--- src/rtl/rv32_bus_pkg.sv ---
// Shared definitions for the RV32 memory bus arbiter: FSM encoding, owner
// identifiers and the default fetch starvation limit.
package rv32_bus_pkg;

    localparam int STARVE_LIMIT_DEFAULT = 4;

    localparam logic [1:0] ST_IDLE = 2'd0;
    localparam logic [1:0] ST_CMD  = 2'd1;
    localparam logic [1:0] ST_RESP = 2'd2;
    localparam logic [1:0] ST_DONE = 2'd3;

    typedef enum logic {
        OWN_I = 1'b0,
        OWN_D = 1'b1
    } owner_t;

    // Counter width able to hold 0..limit, never narrower than one bit.
    function automatic int starveWidth(input int limit);
        return (limit < 2) ? 1 : $clog2(limit + 1);
    endfunction

endpackage

--- src/rtl/mem_arb_pick.sv ---
// Grant selection between fetch and data requesters, with a saturating
// counter that lets a waiting fetch win after STARVE_LIMIT data grants.
module mem_arb_pick
    import rv32_bus_pkg::*;
#(
    parameter int STARVE_LIMIT = STARVE_LIMIT_DEFAULT
) (
    input  logic   clk,
    input  logic   reset,
    input  logic   iReq,
    input  logic   dReq,
    input  logic   grantEn,
    output logic   grantValid,
    output owner_t grantOwner
);

    localparam int CNT_W = starveWidth(STARVE_LIMIT);
    localparam logic [CNT_W-1:0] LIMIT = CNT_W'(STARVE_LIMIT);

    logic [CNT_W-1:0] starveCnt;
    logic             starved;

    // Data normally wins; fetch takes over only once it has been passed over LIMIT times.
    always_comb begin
        starved    = iReq && dReq && (starveCnt == LIMIT);
        grantValid = grantEn && (iReq || dReq);
        grantOwner = (dReq && !starved) ? OWN_D : OWN_I;
    end

    always_ff @(posedge clk or negedge reset) begin
        if (!reset) begin
            starveCnt <= '0;
        end else if (grantValid) begin
            if ((grantOwner == OWN_D) && iReq) begin
                if (starveCnt != LIMIT) begin
                    starveCnt <= starveCnt + CNT_W'(1);
                end
            end else begin
                starveCnt <= '0;
            end
        end
    end

endmodule

--- src/rtl/mem_bus_arbiter.sv ---
// Single-outstanding arbiter sharing one memory port between the fetch and
// memory stages of an RV32 pipeline.
module mem_bus_arbiter
    import rv32_bus_pkg::*;
#(
    parameter int ADDR_W       = 32,
    parameter int DATA_W       = 32,
    parameter int STARVE_LIMIT = STARVE_LIMIT_DEFAULT
) (
    input  logic              clk,
    input  logic              reset,
    input  logic              i_req,
    input  logic [ADDR_W-1:0] i_addr,
    output logic [DATA_W-1:0] i_rdata,
    output logic              i_ack,
    input  logic              d_req,
    input  logic              d_we,
    input  logic [ADDR_W-1:0] d_addr,
    input  logic [DATA_W-1:0] d_wdata,
    input  logic [3:0]        d_wstrb,
    output logic [DATA_W-1:0] d_rdata,
    output logic              d_ack,
    output logic              stall_f,
    output logic              stall_m,
    output logic              m_valid,
    input  logic              m_ready,
    output logic              m_we,
    output logic [ADDR_W-1:0] m_addr,
    output logic [DATA_W-1:0] m_wdata,
    output logic [3:0]        m_wstrb,
    input  logic              m_rvalid,
    input  logic [DATA_W-1:0] m_rdata
);

    logic [1:0] state;
    owner_t     owner;
    logic       grantEn;
    logic       grantValid;
    owner_t     grantOwner;

    assign grantEn = (state == ST_IDLE);
    assign stall_f = i_req & ~i_ack;
    assign stall_m = d_req & ~d_ack;

    mem_arb_pick #(
        .STARVE_LIMIT(STARVE_LIMIT)
    ) uPick (
        .clk       (clk),
        .reset     (reset),
        .iReq      (i_req),
        .dReq      (d_req),
        .grantEn   (grantEn),
        .grantValid(grantValid),
        .grantOwner(grantOwner)
    );

    always_ff @(posedge clk or negedge reset) begin
        if (!reset) begin
            state <= ST_IDLE;
            owner <= OWN_I;
        end else begin
            case (state)
                ST_IDLE: begin
                    if (grantValid) begin
                        state <= ST_CMD;
                        owner <= grantOwner;
                    end
                end
                ST_CMD: begin
                    if (m_valid && m_ready) begin
                        state <= ST_RESP;
                    end
                end
                ST_RESP: begin
                    if (m_rvalid) begin
                        state <= ST_DONE;
                    end
                end
                ST_DONE: state <= ST_IDLE;
                default: state <= ST_IDLE;
            endcase
        end
    end

    // Command fields are captured once at grant and held until the next grant.
    always_ff @(posedge clk or negedge reset) begin
        if (!reset) begin
            m_valid <= 1'b0;
            m_we    <= 1'b0;
            m_addr  <= '0;
            m_wdata <= '0;
            m_wstrb <= '0;
        end else if (grantValid) begin
            m_valid <= 1'b1;
            if (grantOwner == OWN_D) begin
                m_we    <= d_we;
                m_addr  <= d_addr;
                m_wdata <= d_wdata;
                m_wstrb <= d_wstrb;
            end else begin
                m_we    <= 1'b0;
                m_addr  <= i_addr;
                m_wdata <= '0;
                m_wstrb <= '0;
            end
        end else if ((state == ST_CMD) && m_ready) begin
            m_valid <= 1'b0;
        end
    end

    always_ff @(posedge clk or negedge reset) begin
        if (!reset) begin
            i_ack   <= 1'b0;
            d_ack   <= 1'b0;
            i_rdata <= '0;
            d_rdata <= '0;
        end else begin
            i_ack <= 1'b0;
            d_ack <= 1'b0;
            if ((state == ST_RESP) && m_rvalid) begin
                if (owner == OWN_D) begin
                    d_rdata <= m_rdata;
                    d_ack   <= 1'b1;
                end else begin
                    i_rdata <= m_rdata;
                    i_ack   <= 1'b1;
                end
            end
        end
    end

endmodule
--- config.mk ---
export PLATFORM = ihp-sg13g2
export DESIGN_NAME = mem_bus_arbiter
export DESIGN_NICKNAME = d
export VERILOG_FILES = /design/src/rtl/rv32_bus_pkg.sv /design/src/rtl/mem_arb_pick.sv /design/src/rtl/mem_bus_arbiter.sv
export SDC_FILE = /design/constraint.sdc
export NUM_CORES = 1
export LEC_CHECK = 0
export BUFFER_PORTS_ARGS = -buffer_cell sg13g2_buf_2
export CAP_MARGIN = 40
export CORE_UTILIZATION = 45
export CTS_CLUSTER_SIZE = 8
export DETAILED_ROUTE_END_ITERATION = 6
export PLACE_DENSITY = 0.76
export SLEW_MARGIN = 20
export SYNTH_ARGS = -nofsm -noshare
export SYNTH_HDL_FRONTEND = slang
export SYNTH_SLANG_ARGS = --single-unit
--- constraint.sdc ---
create_clock -name clk -period 1.5 [get_ports clk]
set_input_delay 0.375 -clock clk [delete_from_list [all_inputs] [get_ports clk]]
set_output_delay 0.375 -clock clk [all_outputs]
set_load 0.02 [all_outputs]
==> flow_metrics.env, run 1 <==
export IMPL_slowest_stage="mux2_1"
export IMPL_ff2ff_setup_slack_ns=0.19
export IMPL_ys_ff_latch=142
export IMPL_critPathLaunchType="register"
export IMPL_numCtsBuffers=49
export IMPL_syn2layout_area_growth_pct=38.16
export IMPL_place_ws_ns=-0.07186
export IMPL_yosysSeqAreaShare_pct=63.69
export IMPL_hp_start="d_wdata[15]"
export IMPL_grt_pass1_vias=5064
export IMPL_clock_latency_ns=0.37
export IMPL_setup_violations=0
export IMPL_synth_compound_area_share_pct=3.854
export IMPL_crit_path_end_kind="register"
export IMPL_cp_num_buf_inv=2
export IMPL_path_max_fanout=8
export IMPL_num_vias=4569
export IMPL_max_slew_margin_pct=90.70
export IMPL_hold_buffers=0
export IMPL_antenna_left=0
export IMPL_grt_pass1_wl_mm=38.56
export IMPL_drv_fanout=1
export IMPL_power_per_cell_area_nw_per_um2=1162
export IMPL_synth_simple_gate_area_share_pct=4.668
export IMPL_fin_crit_ns=1.306
export IMPL_synth_comb_area_leader="multiplexers"
export IMPL_syn_cell_area_sq_um=10920
export IMPL_die_w_um=190.8
export IMPL_final_layout_size_suffix_gt1_share_pct=42.06
export IMPL_yosys_warnings=1
export IMPL_power_leakage_nw=662.2
export IMPL_grt_max_degree=17
export IMPL_whs_ns=0.1772
export IMPL_report_final_hold_viol_count=0
export IMPL_clock_path_buffers=3
export IMPL_fp_dieH_um=190.8
export IMPL_rr_startpoint="state[1]"
export IMPL_tightest_slew_ns=0.2331
export IMPL_path_delay_family="simple AND/OR/NAND/NOR gates"
export IMPL_cts_htree_levels=5
export IMPL_path_clk_slew_ns=0.03
export IMPL_numClockSinks=142
export IMPL_start_util_pct=46.45
export IMPL_violations="max-fanout violations"
export IMPL_nWellTaps=0
export IMPL_fp_dieArea_sq_um=36400
export IMPL_avgSynthCellArea_sq_um=24.66
export IMPL_nNetsFinal=952
export IMPL_core_sq_um=23510
export IMPL_drt_pass1_iterations=4
export IMPL_drc=0
export IMPL_cts_tree="built"
export IMPL_grtUsagemetal3_pct=14.53
export IMPL_max_freq_mhz=765.9
export IMPL_vdd_ir_drop_worst_mv=22.38
export IMPL_overflow=0
export IMPL_min_path_type="in -> reg"
export IMPL_antenna_cells=0
export IMPL_track_usage_pct=9.450
export IMPL_total_power_mw=17.54
export IMPL_grt_antenna_before_repair=0
export IMPL_io_pins=277
export IMPL_required_ns=1.75
export IMPL_crit_type="reg -> reg"
export IMPL_post_cts_setup_buffers=0
export IMPL_final_common_cell="buf_2"
export IMPL_setup_slack_ns=0.1943
export IMPL_status="finished, violations left"
export IMPL_clockRootBuffer="buf_8"
export IMPL_synthXorXnorAreaFrac_pct=0
export IMPL_final_cell_mix="290 x buf_2, 142 x dfrbpq_1, 126 x mux2_1, 52 x inv_1, 51 x buf_1"
export IMPL_routedWlPerCell_um=31.70
export IMPL_gp_congestion=0.5908
export IMPL_finClkSkew_ns=0.006460
export IMPL_use_metal4_pct=0.07332
export IMPL_rows=40
export IMPL_critPathArrivalTime_ns=1.55
export IMPL_drtIter0Drc=218
export IMPL_crit_start="state[1]"
export IMPL_via_per_inst=5.538
export IMPL_drv_slew=0
export IMPL_synth_fp_nets=582
export IMPL_min_period_over_period_pct=87.05
export IMPL_path_cells="nor2b_1 > nand2_1 > nor2_2 > buf_2 > buf_1 > mux2_1"
export IMPL_portBuffers=276
export IMPL_fin_util_pct=64.17
export IMPL_rsz0062_at_grt="false"
export IMPL_synth_cell_types=23
export IMPL_synthCells=443
export IMPL_dp_hpwl_mm=21.02
export IMPL_muxShareOfSynthArea_pct=21.30
export IMPL_grt_busiest_layer="Metal2"
export IMPL_cap_violations=0
export IMPL_wl_mm=26.16
export IMPL_max_stage_delay_ns=0.22
export IMPL_use_metal2_pct=24.23
state kept, by name, indices dropped and copies added, names as in the netlist:
register,flops
d_ack,1
d_rdata,32
i_ack,1
i_rdata,32
m_addr,32
m_valid,1
m_wdata,32
m_we,1
m_wstrb,4
owner,1
state,2
uPick.starveCnt,3
path summary, 6_finish.rpt:
check                              endpoint  cells past startpoint
worst min-delay path            m_wdata[15]                      3
worst max-delay path            i_rdata[27]                      6
worst min register to register  m_wdata[18]                      2
worst max register to register  i_rdata[27]                      6
max in group asynchronous       i_rdata[13]                      3
min in group asynchronous       i_rdata[18]                      1
report_power, final:
group	internal (mW)	total, mW	switching, mW
Clock	3.19	4.54	1.36
Sequential	7.70	8.40	0.703
Combinational	2.16	4.60	2.44
Total	13.0	17.5	4.50
synthesized netlist by cell type:
library cell / number / area share (%)
nand2b_1: 3 / 0.25
and3_1: 2 / 0.23
dfrbpq_1: 142 / 64
o21ai_1: 42 / 3.5
or3_1: 1 / 0.12
nor2b_1: 3 / 0.25
nand3b_1: 2 / 0.23
a21o_1: 1 / 0.12
mux2_2: 2 / 0.37
buf_1: 1 / 0.066
nand3_1: 1 / 0.083
inv_1: 38 / 1.9
nand2_1: 46 / 3.1
nand2b_2: 1 / 0.13
nor2_1: 2 / 0.13
buf_8: 12 / 2.6
buf_16: 2 / 0.83
or2_1: 1 / 0.083
nand4_1: 1 / 0.10
mux2_1: 126 / 21
buf_4: 4 / 0.53
a21oi_1: 3 / 0.25
buf_2: 7 / 0.58
per-layer routing:
layer | vias to the layer above | wire length, um
Metal5 | - | 0
Metal4 | 0 | 209
Metal3 | 50 | 11410
Metal2 | 2157 | 14540
Metal1 | 2362 | -
per-stage QoR:
stage	cells	setup TNS, ns	area [sq um]
2_1_floorplan	443	0	10920
3_3_place_gp	761	0	13500
3_5_place_dp	762	-0.5197	13510
4_1_cts	825	0	15090
5_1_grt	825	0	15090
6_report	825	0	15090
worst register-to-register path, stage by stage (launching register included):
cell,delay (ns)
dfrbpq_1,0.18
nor2b_1,0.15
nand2_1,0.12
nor2_2,0.18
buf_2,0.13
buf_1,0.21
mux2_1,0.22
layout make-up:
type                       instances  area (sq um)
clock buffer                      49          1504
clock inverter                    14         76.20
fill                            1106          8424
inverter                          38         206.8
multi-input combinational        237          3260
sequential                       142          6956
timing repair buffer             345          3086
kinds of logic after synthesis:
kind of cell | count (synthesis)
and+or+nand+nor | 63
muxes | 128
buffers and inverters | 64
DFF | 142
AOI/OAI and AO/OA | 46
what timing repair did:
| item | CTS | global route |
|---|---|---|
| endpoints found under the hold margin | 0 | 0 |
| setup endpoints to repair | 0 | 8 |
| gates resized for setup | 0 | 1 |
No activity file was read; power rests on OpenSTA's default activity.
==> run 2, diff against run 1 <==
--- a/config.mk
+++ b/config.mk
@@ -11,6 +11,7 @@
 export CTS_CLUSTER_SIZE = 8
 export DETAILED_ROUTE_END_ITERATION = 6
 export PLACE_DENSITY = 0.76
+export SETUP_SLACK_MARGIN = 0.4
 export SLEW_MARGIN = 20
 export SYNTH_ARGS = -nofsm -noshare
 export SYNTH_HDL_FRONTEND = slang
==> run 2 against run 1 <==
The flow still finishes with violations (max-fanout violations). Highest routed layer unchanged. Power up 4.8%. Fmax up 3.9%. Critical path type unchanged. Sequential cell count unchanged. Register-to-register slack better by 0.05 ns. Hold slack about the same. Clock skew up 0.0013 ns. Critical path depth up 7. Routed wire length up 1.9%. Non-clock buffer count up 23. Die area unchanged. Core utilization up 4.1 points. Sequential share of layout area down 2.5 points.
==> flow_metrics.env, run 2 (synthesis gave the netlist of run 1 again) <==
export IMPL_drv_fanout=1
export IMPL_ff2ff_setup_slack_ns=0.24
export IMPL_violations="max-fanout violations"
export IMPL_wl_metal2_mm=14.82
export IMPL_dr_wl_metal3_mm=11.28
export IMPL_grt_pass1_wl_mm=39.05
export IMPL_tightest_slew_ns=0.2555
export IMPL_power_leakage_nw=638.5
export IMPL_fillers=985
export IMPL_fp_dieArea_sq_um=36400
export IMPL_drc=0
export IMPL_path_cells="nand2b_1 > buf_1 > buf_1 > buf_1 > buf_1 > buf_2 > buf_2 > buf_1 > buf_1 > buf_2 > buf_2 > and3_1 > o21ai_1"
export IMPL_worstRegToRegCells=13
export IMPL_ff_latch_area_sq_um=6995
export IMPL_grt_antenna_before_repair=0
export IMPL_antenna_cells=0
export IMPL_nWellTaps=0
export IMPL_finClkSkew_ns=0.007725
export IMPL_syn2layout_area_growth_pct=46.96
export IMPL_crit_top_cell="buf_1"
export IMPL_vdd_ir_drop_worst_mv=12.67
export IMPL_io_pins=277
export IMPL_max_freq_mhz=795.3
export IMPL_highest_layer="Metal4"
export IMPL_antenna_left=0
export IMPL_rr_startpoint="uPick.starveCnt[1]"
export IMPL_required_ns=1.74
export IMPL_grt_pass1_vias=5119
export IMPL_wl_metal4_um=560
export IMPL_fin_crit_ns=1.257
export IMPL_status="finished, violations left"
export IMPL_hold_end="m_wdata[16]"
export IMPL_hp_start="d_wdata[16]"
export IMPL_place_ws_ns=-0.005120
export IMPL_min_path_type="in -> reg"
export IMPL_die_w_um=190.8
export IMPL_rr_endpoint="uPick.starveCnt[2]"
export IMPL_cts_tree="built"
export IMPL_holdPathStages=3
export IMPL_clockRootBuffer="buf_8"
export IMPL_post_dp_cell_area_sq_um=13540
export IMPL_crit_start="uPick.starveCnt[1]"
export IMPL_multi_input_area_sq_um=3275
export IMPL_start_util_pct=46.45
export IMPL_numClockSinks=142
export IMPL_drv_slew=0
export IMPL_fp_dieH_um=190.8
export IMPL_rsz0062_at_grt="true"
export IMPL_final_layout_size_suffix_gt1_share_pct=47.52
export IMPL_via_per_inst=5.441
export IMPL_final_cell_mix="277 x buf_2, 126 x mux2_1, 121 x dfrbpq_1, 69 x buf_8, 52 x inv_1"
export IMPL_final_common_cell="buf_2"
export IMPL_clock_path_buffers=3
export IMPL_path_max_fanout=2
export IMPL_drt_pass1_iterations=4
export IMPL_portBuffers=276
export IMPL_setup_slack_ns=0.2427
export IMPL_power_per_cell_area_nw_per_um2=1145
export IMPL_cts_htree_levels=5
export IMPL_rows=40
export IMPL_track_usage_pct=9.619
export IMPL_routedWlPerCell_um=31.44
export IMPL_setup_violations=0
export IMPL_dp_hpwl_mm=20.53
export IMPL_clock_latency_ns=0.37
export IMPL_slowest_stage="dfrbpq_2"
export IMPL_crit_type="reg -> reg"
export IMPL_core_sq_um=23510
export IMPL_critPathArrivalTime_ns=1.50
export IMPL_nNetsFinal=975
export IMPL_num_vias=4614
export IMPL_path_clk_slew_ns=0.03
export IMPL_crit_path_end_kind="register"
export IMPL_grt_max_degree=17
export IMPL_drtIter0Drc=164
export IMPL_final_area_sq_um=16050
export IMPL_max_stage_delay_ns=0.18
export IMPL_gp_congestion=0.5645
export IMPL_report_final_hold_viol_count=0
export IMPL_critPathLaunchType="register"
export IMPL_overflow=0
export IMPL_wl_mm=26.66
export IMPL_min_period_over_period_pct=83.82
export IMPL_max_slew_margin_pct=89.81
export IMPL_cap_violations=0
export IMPL_numCtsBuffers=49
## run 2: timing repair
| item | in CTS | in global routing |
|---|---|---|
| setup buffers | 21 | 4 |
| gates resized for setup | 40 | 63 |
| endpoints found under the hold margin | 0 | 0 |
| hold buffers | 0 | 0 |
| pin swaps | 5 | 6 |
| endpoints found under the setup margin | 122 | 124 |
## run 2: worst max path at each step
stage                     slack (ns)                 end  cells past startpoint
final                           0.24  uPick.starveCnt[2]                     13
after global routing            0.17  uPick.starveCnt[2]                     13
after CTS                       0.34  uPick.starveCnt[2]                     13
after detailed placement      -0.005           m_addr[8]                      7
after global placement          0.07           m_addr[5]                      7
after floorplan                 0.37         m_wdata[10]                      8
## run 2: layout make-up
type | instances | share of cell area [%]
clock inverters | 14 | 0.4747
clock buffers | 49 | 9.370
repair buffers | 368 | 24.89
flip-flops and latches | 142 | 43.57
multi-input cells | 237 | 20.40
inverters | 38 | 1.289
## run 2: per-layer routing
metal,vias up,global-route usage [%]
Metal2,2111,24.78
Metal1,2419,-
Metal5,-,0
Metal3,84,14.55
Metal4,0,0.2689
## run 2: worst max-delay path, delay by kind of cell (launching register included)
kind                   cells  cell delay, ns
AND/OR/NAND/NOR            2            0.17
buffers and inverters     10            0.70
AO/OA/AOI/OAI              1            0.08
flip-flops                 1            0.18
## run 2: through the flow
stage	power (mW)	util (%)	TNS [ns]	std cells	hold slack, ns
floorplan	11.00	-	0	443	0.2755
global placement	12.89	57.57	0	760	0.2731
detailed placement	13.04	57.57	-0.005595	760	0.2788
CTS	17.89	65.96	0	844	0.1510
global route	19.11	68.26	0	848	0.1372
finish	18.38	68.26	0	848	0.1774
## run 2: power by group
| part | internal, mW | switching [mW] |
|---|---|---|
| logic | 2.81 | 2.53 |
| registers | 7.74 | 0.729 |
| clock network | 3.19 | 1.38 |
| total | 13.7 | 4.64 |
==> run 3, diff against run 2 <==
==> constraint.sdc (replaced) <==
create_clock -name clk -period 1.3 [get_ports clk]
set_input_delay 0.325 -clock clk [delete_from_list [all_inputs] [get_ports clk]]
set_output_delay 0.325 -clock clk [all_outputs]
set_load 0.02 [all_outputs]
==> run 3 against run 2 <==
The flow still finishes with violations (max-fanout violations). Clock-buffer cell count unchanged. Sequential cell count did not move. Non-clock buffer count up 152. Critical path type unchanged. Critical endpoint is now m_wdata[29]. Largest power group unchanged.
==> flow_metrics.env, run 3 (synthesis gave the netlist of run 1 again) <==
export IMPL_status="finished, violations left"
export IMPL_violations="max-fanout violations"
export IMPL_die_w_um=190.8
export IMPL_crit_start="uPick.starveCnt[0]"
export IMPL_rsz0062_at_grt="true"
export IMPL_tightest_slew_ns=0.2558
export IMPL_rr_endpoint="m_wdata[29]"
export IMPL_fin_util_pct=82.53
export IMPL_final_cell_mix="193 x buf_1, 190 x buf_8, 150 x buf_2, 141 x dfrbpq_2, 126 x mux2_1"
export IMPL_whs_ns=0.1332
export IMPL_grt_max_degree=17
export IMPL_drt_pass1_iterations=4
export IMPL_final_layout_size_suffix_gt1_share_pct=52.80
export IMPL_min_period_over_period_pct=87.98
export IMPL_final_common_cell="buf_1"
export IMPL_overflow=0
export IMPL_drc=0
export IMPL_power_switching_mw=6.456
export IMPL_critPathArrivalTime_ns=1.36
export IMPL_tns_ns=0
export IMPL_cp_num_buf_inv=3
export IMPL_drv_slew=0
export IMPL_routedWlPerCell_um=33.93
export IMPL_start_util_pct=46.45
export IMPL_antenna_left=0
export IMPL_clockRootBuffer="buf_8"
export IMPL_wl_metal2_mm=20.50
export IMPL_place_ws_ns=-0.0006264
export IMPL_numClockSinks=142
export IMPL_antenna_cells=0
export IMPL_finClkSkew_ns=0.006725
export IMPL_dp_hpwl_mm=20.97
export IMPL_clock_latency_ns=0.37
export IMPL_max_stage_delay_ns=0.19
export IMPL_cts_htree_levels=5
export IMPL_pwr_share_clk_pct=20.7
export IMPL_num_vias=5584
export IMPL_dr_wl_metal3_mm=11.90
export IMPL_syn2layout_area_growth_pct=77.67
export IMPL_path_clk_slew_ns=0.03
export IMPL_report_final_hold_viol_count=0
export IMPL_wl_metal4_mm=1.526
export IMPL_grt_pass1_vias=5528
export IMPL_drtIter0Drc=428
export IMPL_path_cells="nand2b_2 > o21ai_1 > buf_8 > or3_1 > buf_8 > buf_16 > o21ai_1"
export IMPL_ff2ff_setup_slack_ns=0.16
export IMPL_grt_antenna_before_repair=0
export IMPL_wl_mm=33.93
export IMPL_hold_buffers=0
export IMPL_nNetsFinal=1127
export IMPL_fillers=702
export IMPL_setup_slack_ns=0.1562
export IMPL_p_seq_share_pct=40.7
export IMPL_intPower_mw=19.24
export IMPL_p_comb_share_pct=38.6
export IMPL_rr_startpoint="uPick.starveCnt[0]"
export IMPL_rows=40
export IMPL_grt_pass1_wl_mm=46.51
export IMPL_vdd_ir_drop_worst_mv=27.86
export IMPL_core_sq_um=23510
export IMPL_io_pins=277
export IMPL_total_power_mw=25.69
export IMPL_critPathLaunchType="register"
export IMPL_max_slew_margin_pct=89.80
export IMPL_crit_end="m_wdata[29]"
export IMPL_path_delay_family="buffers and inverters"
export IMPL_min_path_type="in -> reg"
export IMPL_clock_path_buffers=3
export IMPL_power_per_cell_area_nw_per_um2=1324
export IMPL_fin_crit_ns=1.144
export IMPL_cts_tree="built"
export IMPL_portBuffers=276
export IMPL_power_leakage_nw=532.8
export IMPL_nWellTaps=0
export IMPL_worstSetupPathDepth=7
export IMPL_setup_violations=0
export IMPL_slowest_stage="dfrbpq_2"
export IMPL_fp_dieH_um=190.8
export IMPL_crit_type="reg -> reg"
export IMPL_numCtsBuffers=49
export IMPL_path_max_fanout=7
export IMPL_gp_congestion=0.5700
export IMPL_drv_fanout=1
export IMPL_worstRegToRegCells=7
export IMPL_crit_path_end_kind="register"
export IMPL_max_freq_mhz=874.3
export IMPL_required_ns=1.52
export IMPL_via_per_inst=5.584
export IMPL_cap_violations=0
export IMPL_switching_share_pct=25.13
export IMPL_fp_dieArea_sq_um=36400
export IMPL_track_usage_pct=11.66
==> run 3: changes by cell type in the layout (fill, tap and decap cells not counted), sizes merged <==
cell / before / now
buf: 417 / 569
==> run 3: how the worst min path moves through the flow <==
stage | startpoint | endpoint | slack (ns) | cells past startpoint
detailed placement | m_wdata[29] | m_wdata[29] | 0.28 | 2
global route | d_wdata[3] | m_wdata[3] | 0.11 | 3
floorplan | uPick.starveCnt[2] | uPick.starveCnt[2] | 0.28 | 2
global placement | m_wdata[29] | m_wdata[29] | 0.27 | 2
CTS | d_wdata[26] | m_wdata[26] | 0.11 | 3
finish | d_wdata[26] | m_wdata[26] | 0.13 | 3
==> run 3: layout make-up <==
cell class                      instances  area [sq um]  share of cell area (%)
Inverter                               38         206.8                   1.066
Multi-Input combinational cell        237          3282                   16.91
Clock inverter                         14         76.20                  0.3927
Clock buffer                           49          1504                   7.751
Sequential cell                       142          7212                   37.16
Timing Repair Buffer                  520          7125                   36.71
==> run 3: layer usage <==
| layer | track usage (%) | share of wire (%) | up-vias |
|---|---|---|---|
| Metal5 | 0 | 0 | - |
| Metal1 | - | - | 2715 |
| Metal3 | 14.62 | 35 | 191 |
| Metal2 | 33.73 | 60 | 2678 |
| Metal4 | 0.5010 | 4.5 | 0 |
==> run 3: per-stage QoR <==
stage,cells,instance area (sq um)
2_1_floorplan,443,11000
3_3_place_gp,757,13660
3_5_place_dp,757,13660
4_1_cts,937,18690
5_1_grt,1000,19410
6_report,1000,19410
==> run 3: worst register-to-register path, stage delays in order (launching register included) <==
cell,delay (ns)
dfrbpq_2,0.19
nand2b_2,0.10
o21ai_1,0.08
buf_8,0.11
or3_1,0.18
buf_8,0.12
buf_16,0.08
o21ai_1,0.14
==> run 3: repair_timing <==
action | CTS | global route
resized for setup | 319 | 19
setup buffers | 117 | 63
pin swaps | 7 | 10
endpoints found under the setup margin | 274 | 276
==> run 3: power groups by stage <==
stage / Clock, mW / Combinational (mW) / Sequential (mW)
after floorplan: 0 / 2.08 / 10.7
after global placement: 0 / 5.32 / 9.62
after detailed placement: 0 / 5.46 / 9.69
after CTS: 5.28 / 9.12 / 10.4
after global routing: 5.55 / 10.4 / 10.6
final: 5.31 / 9.91 / 10.5
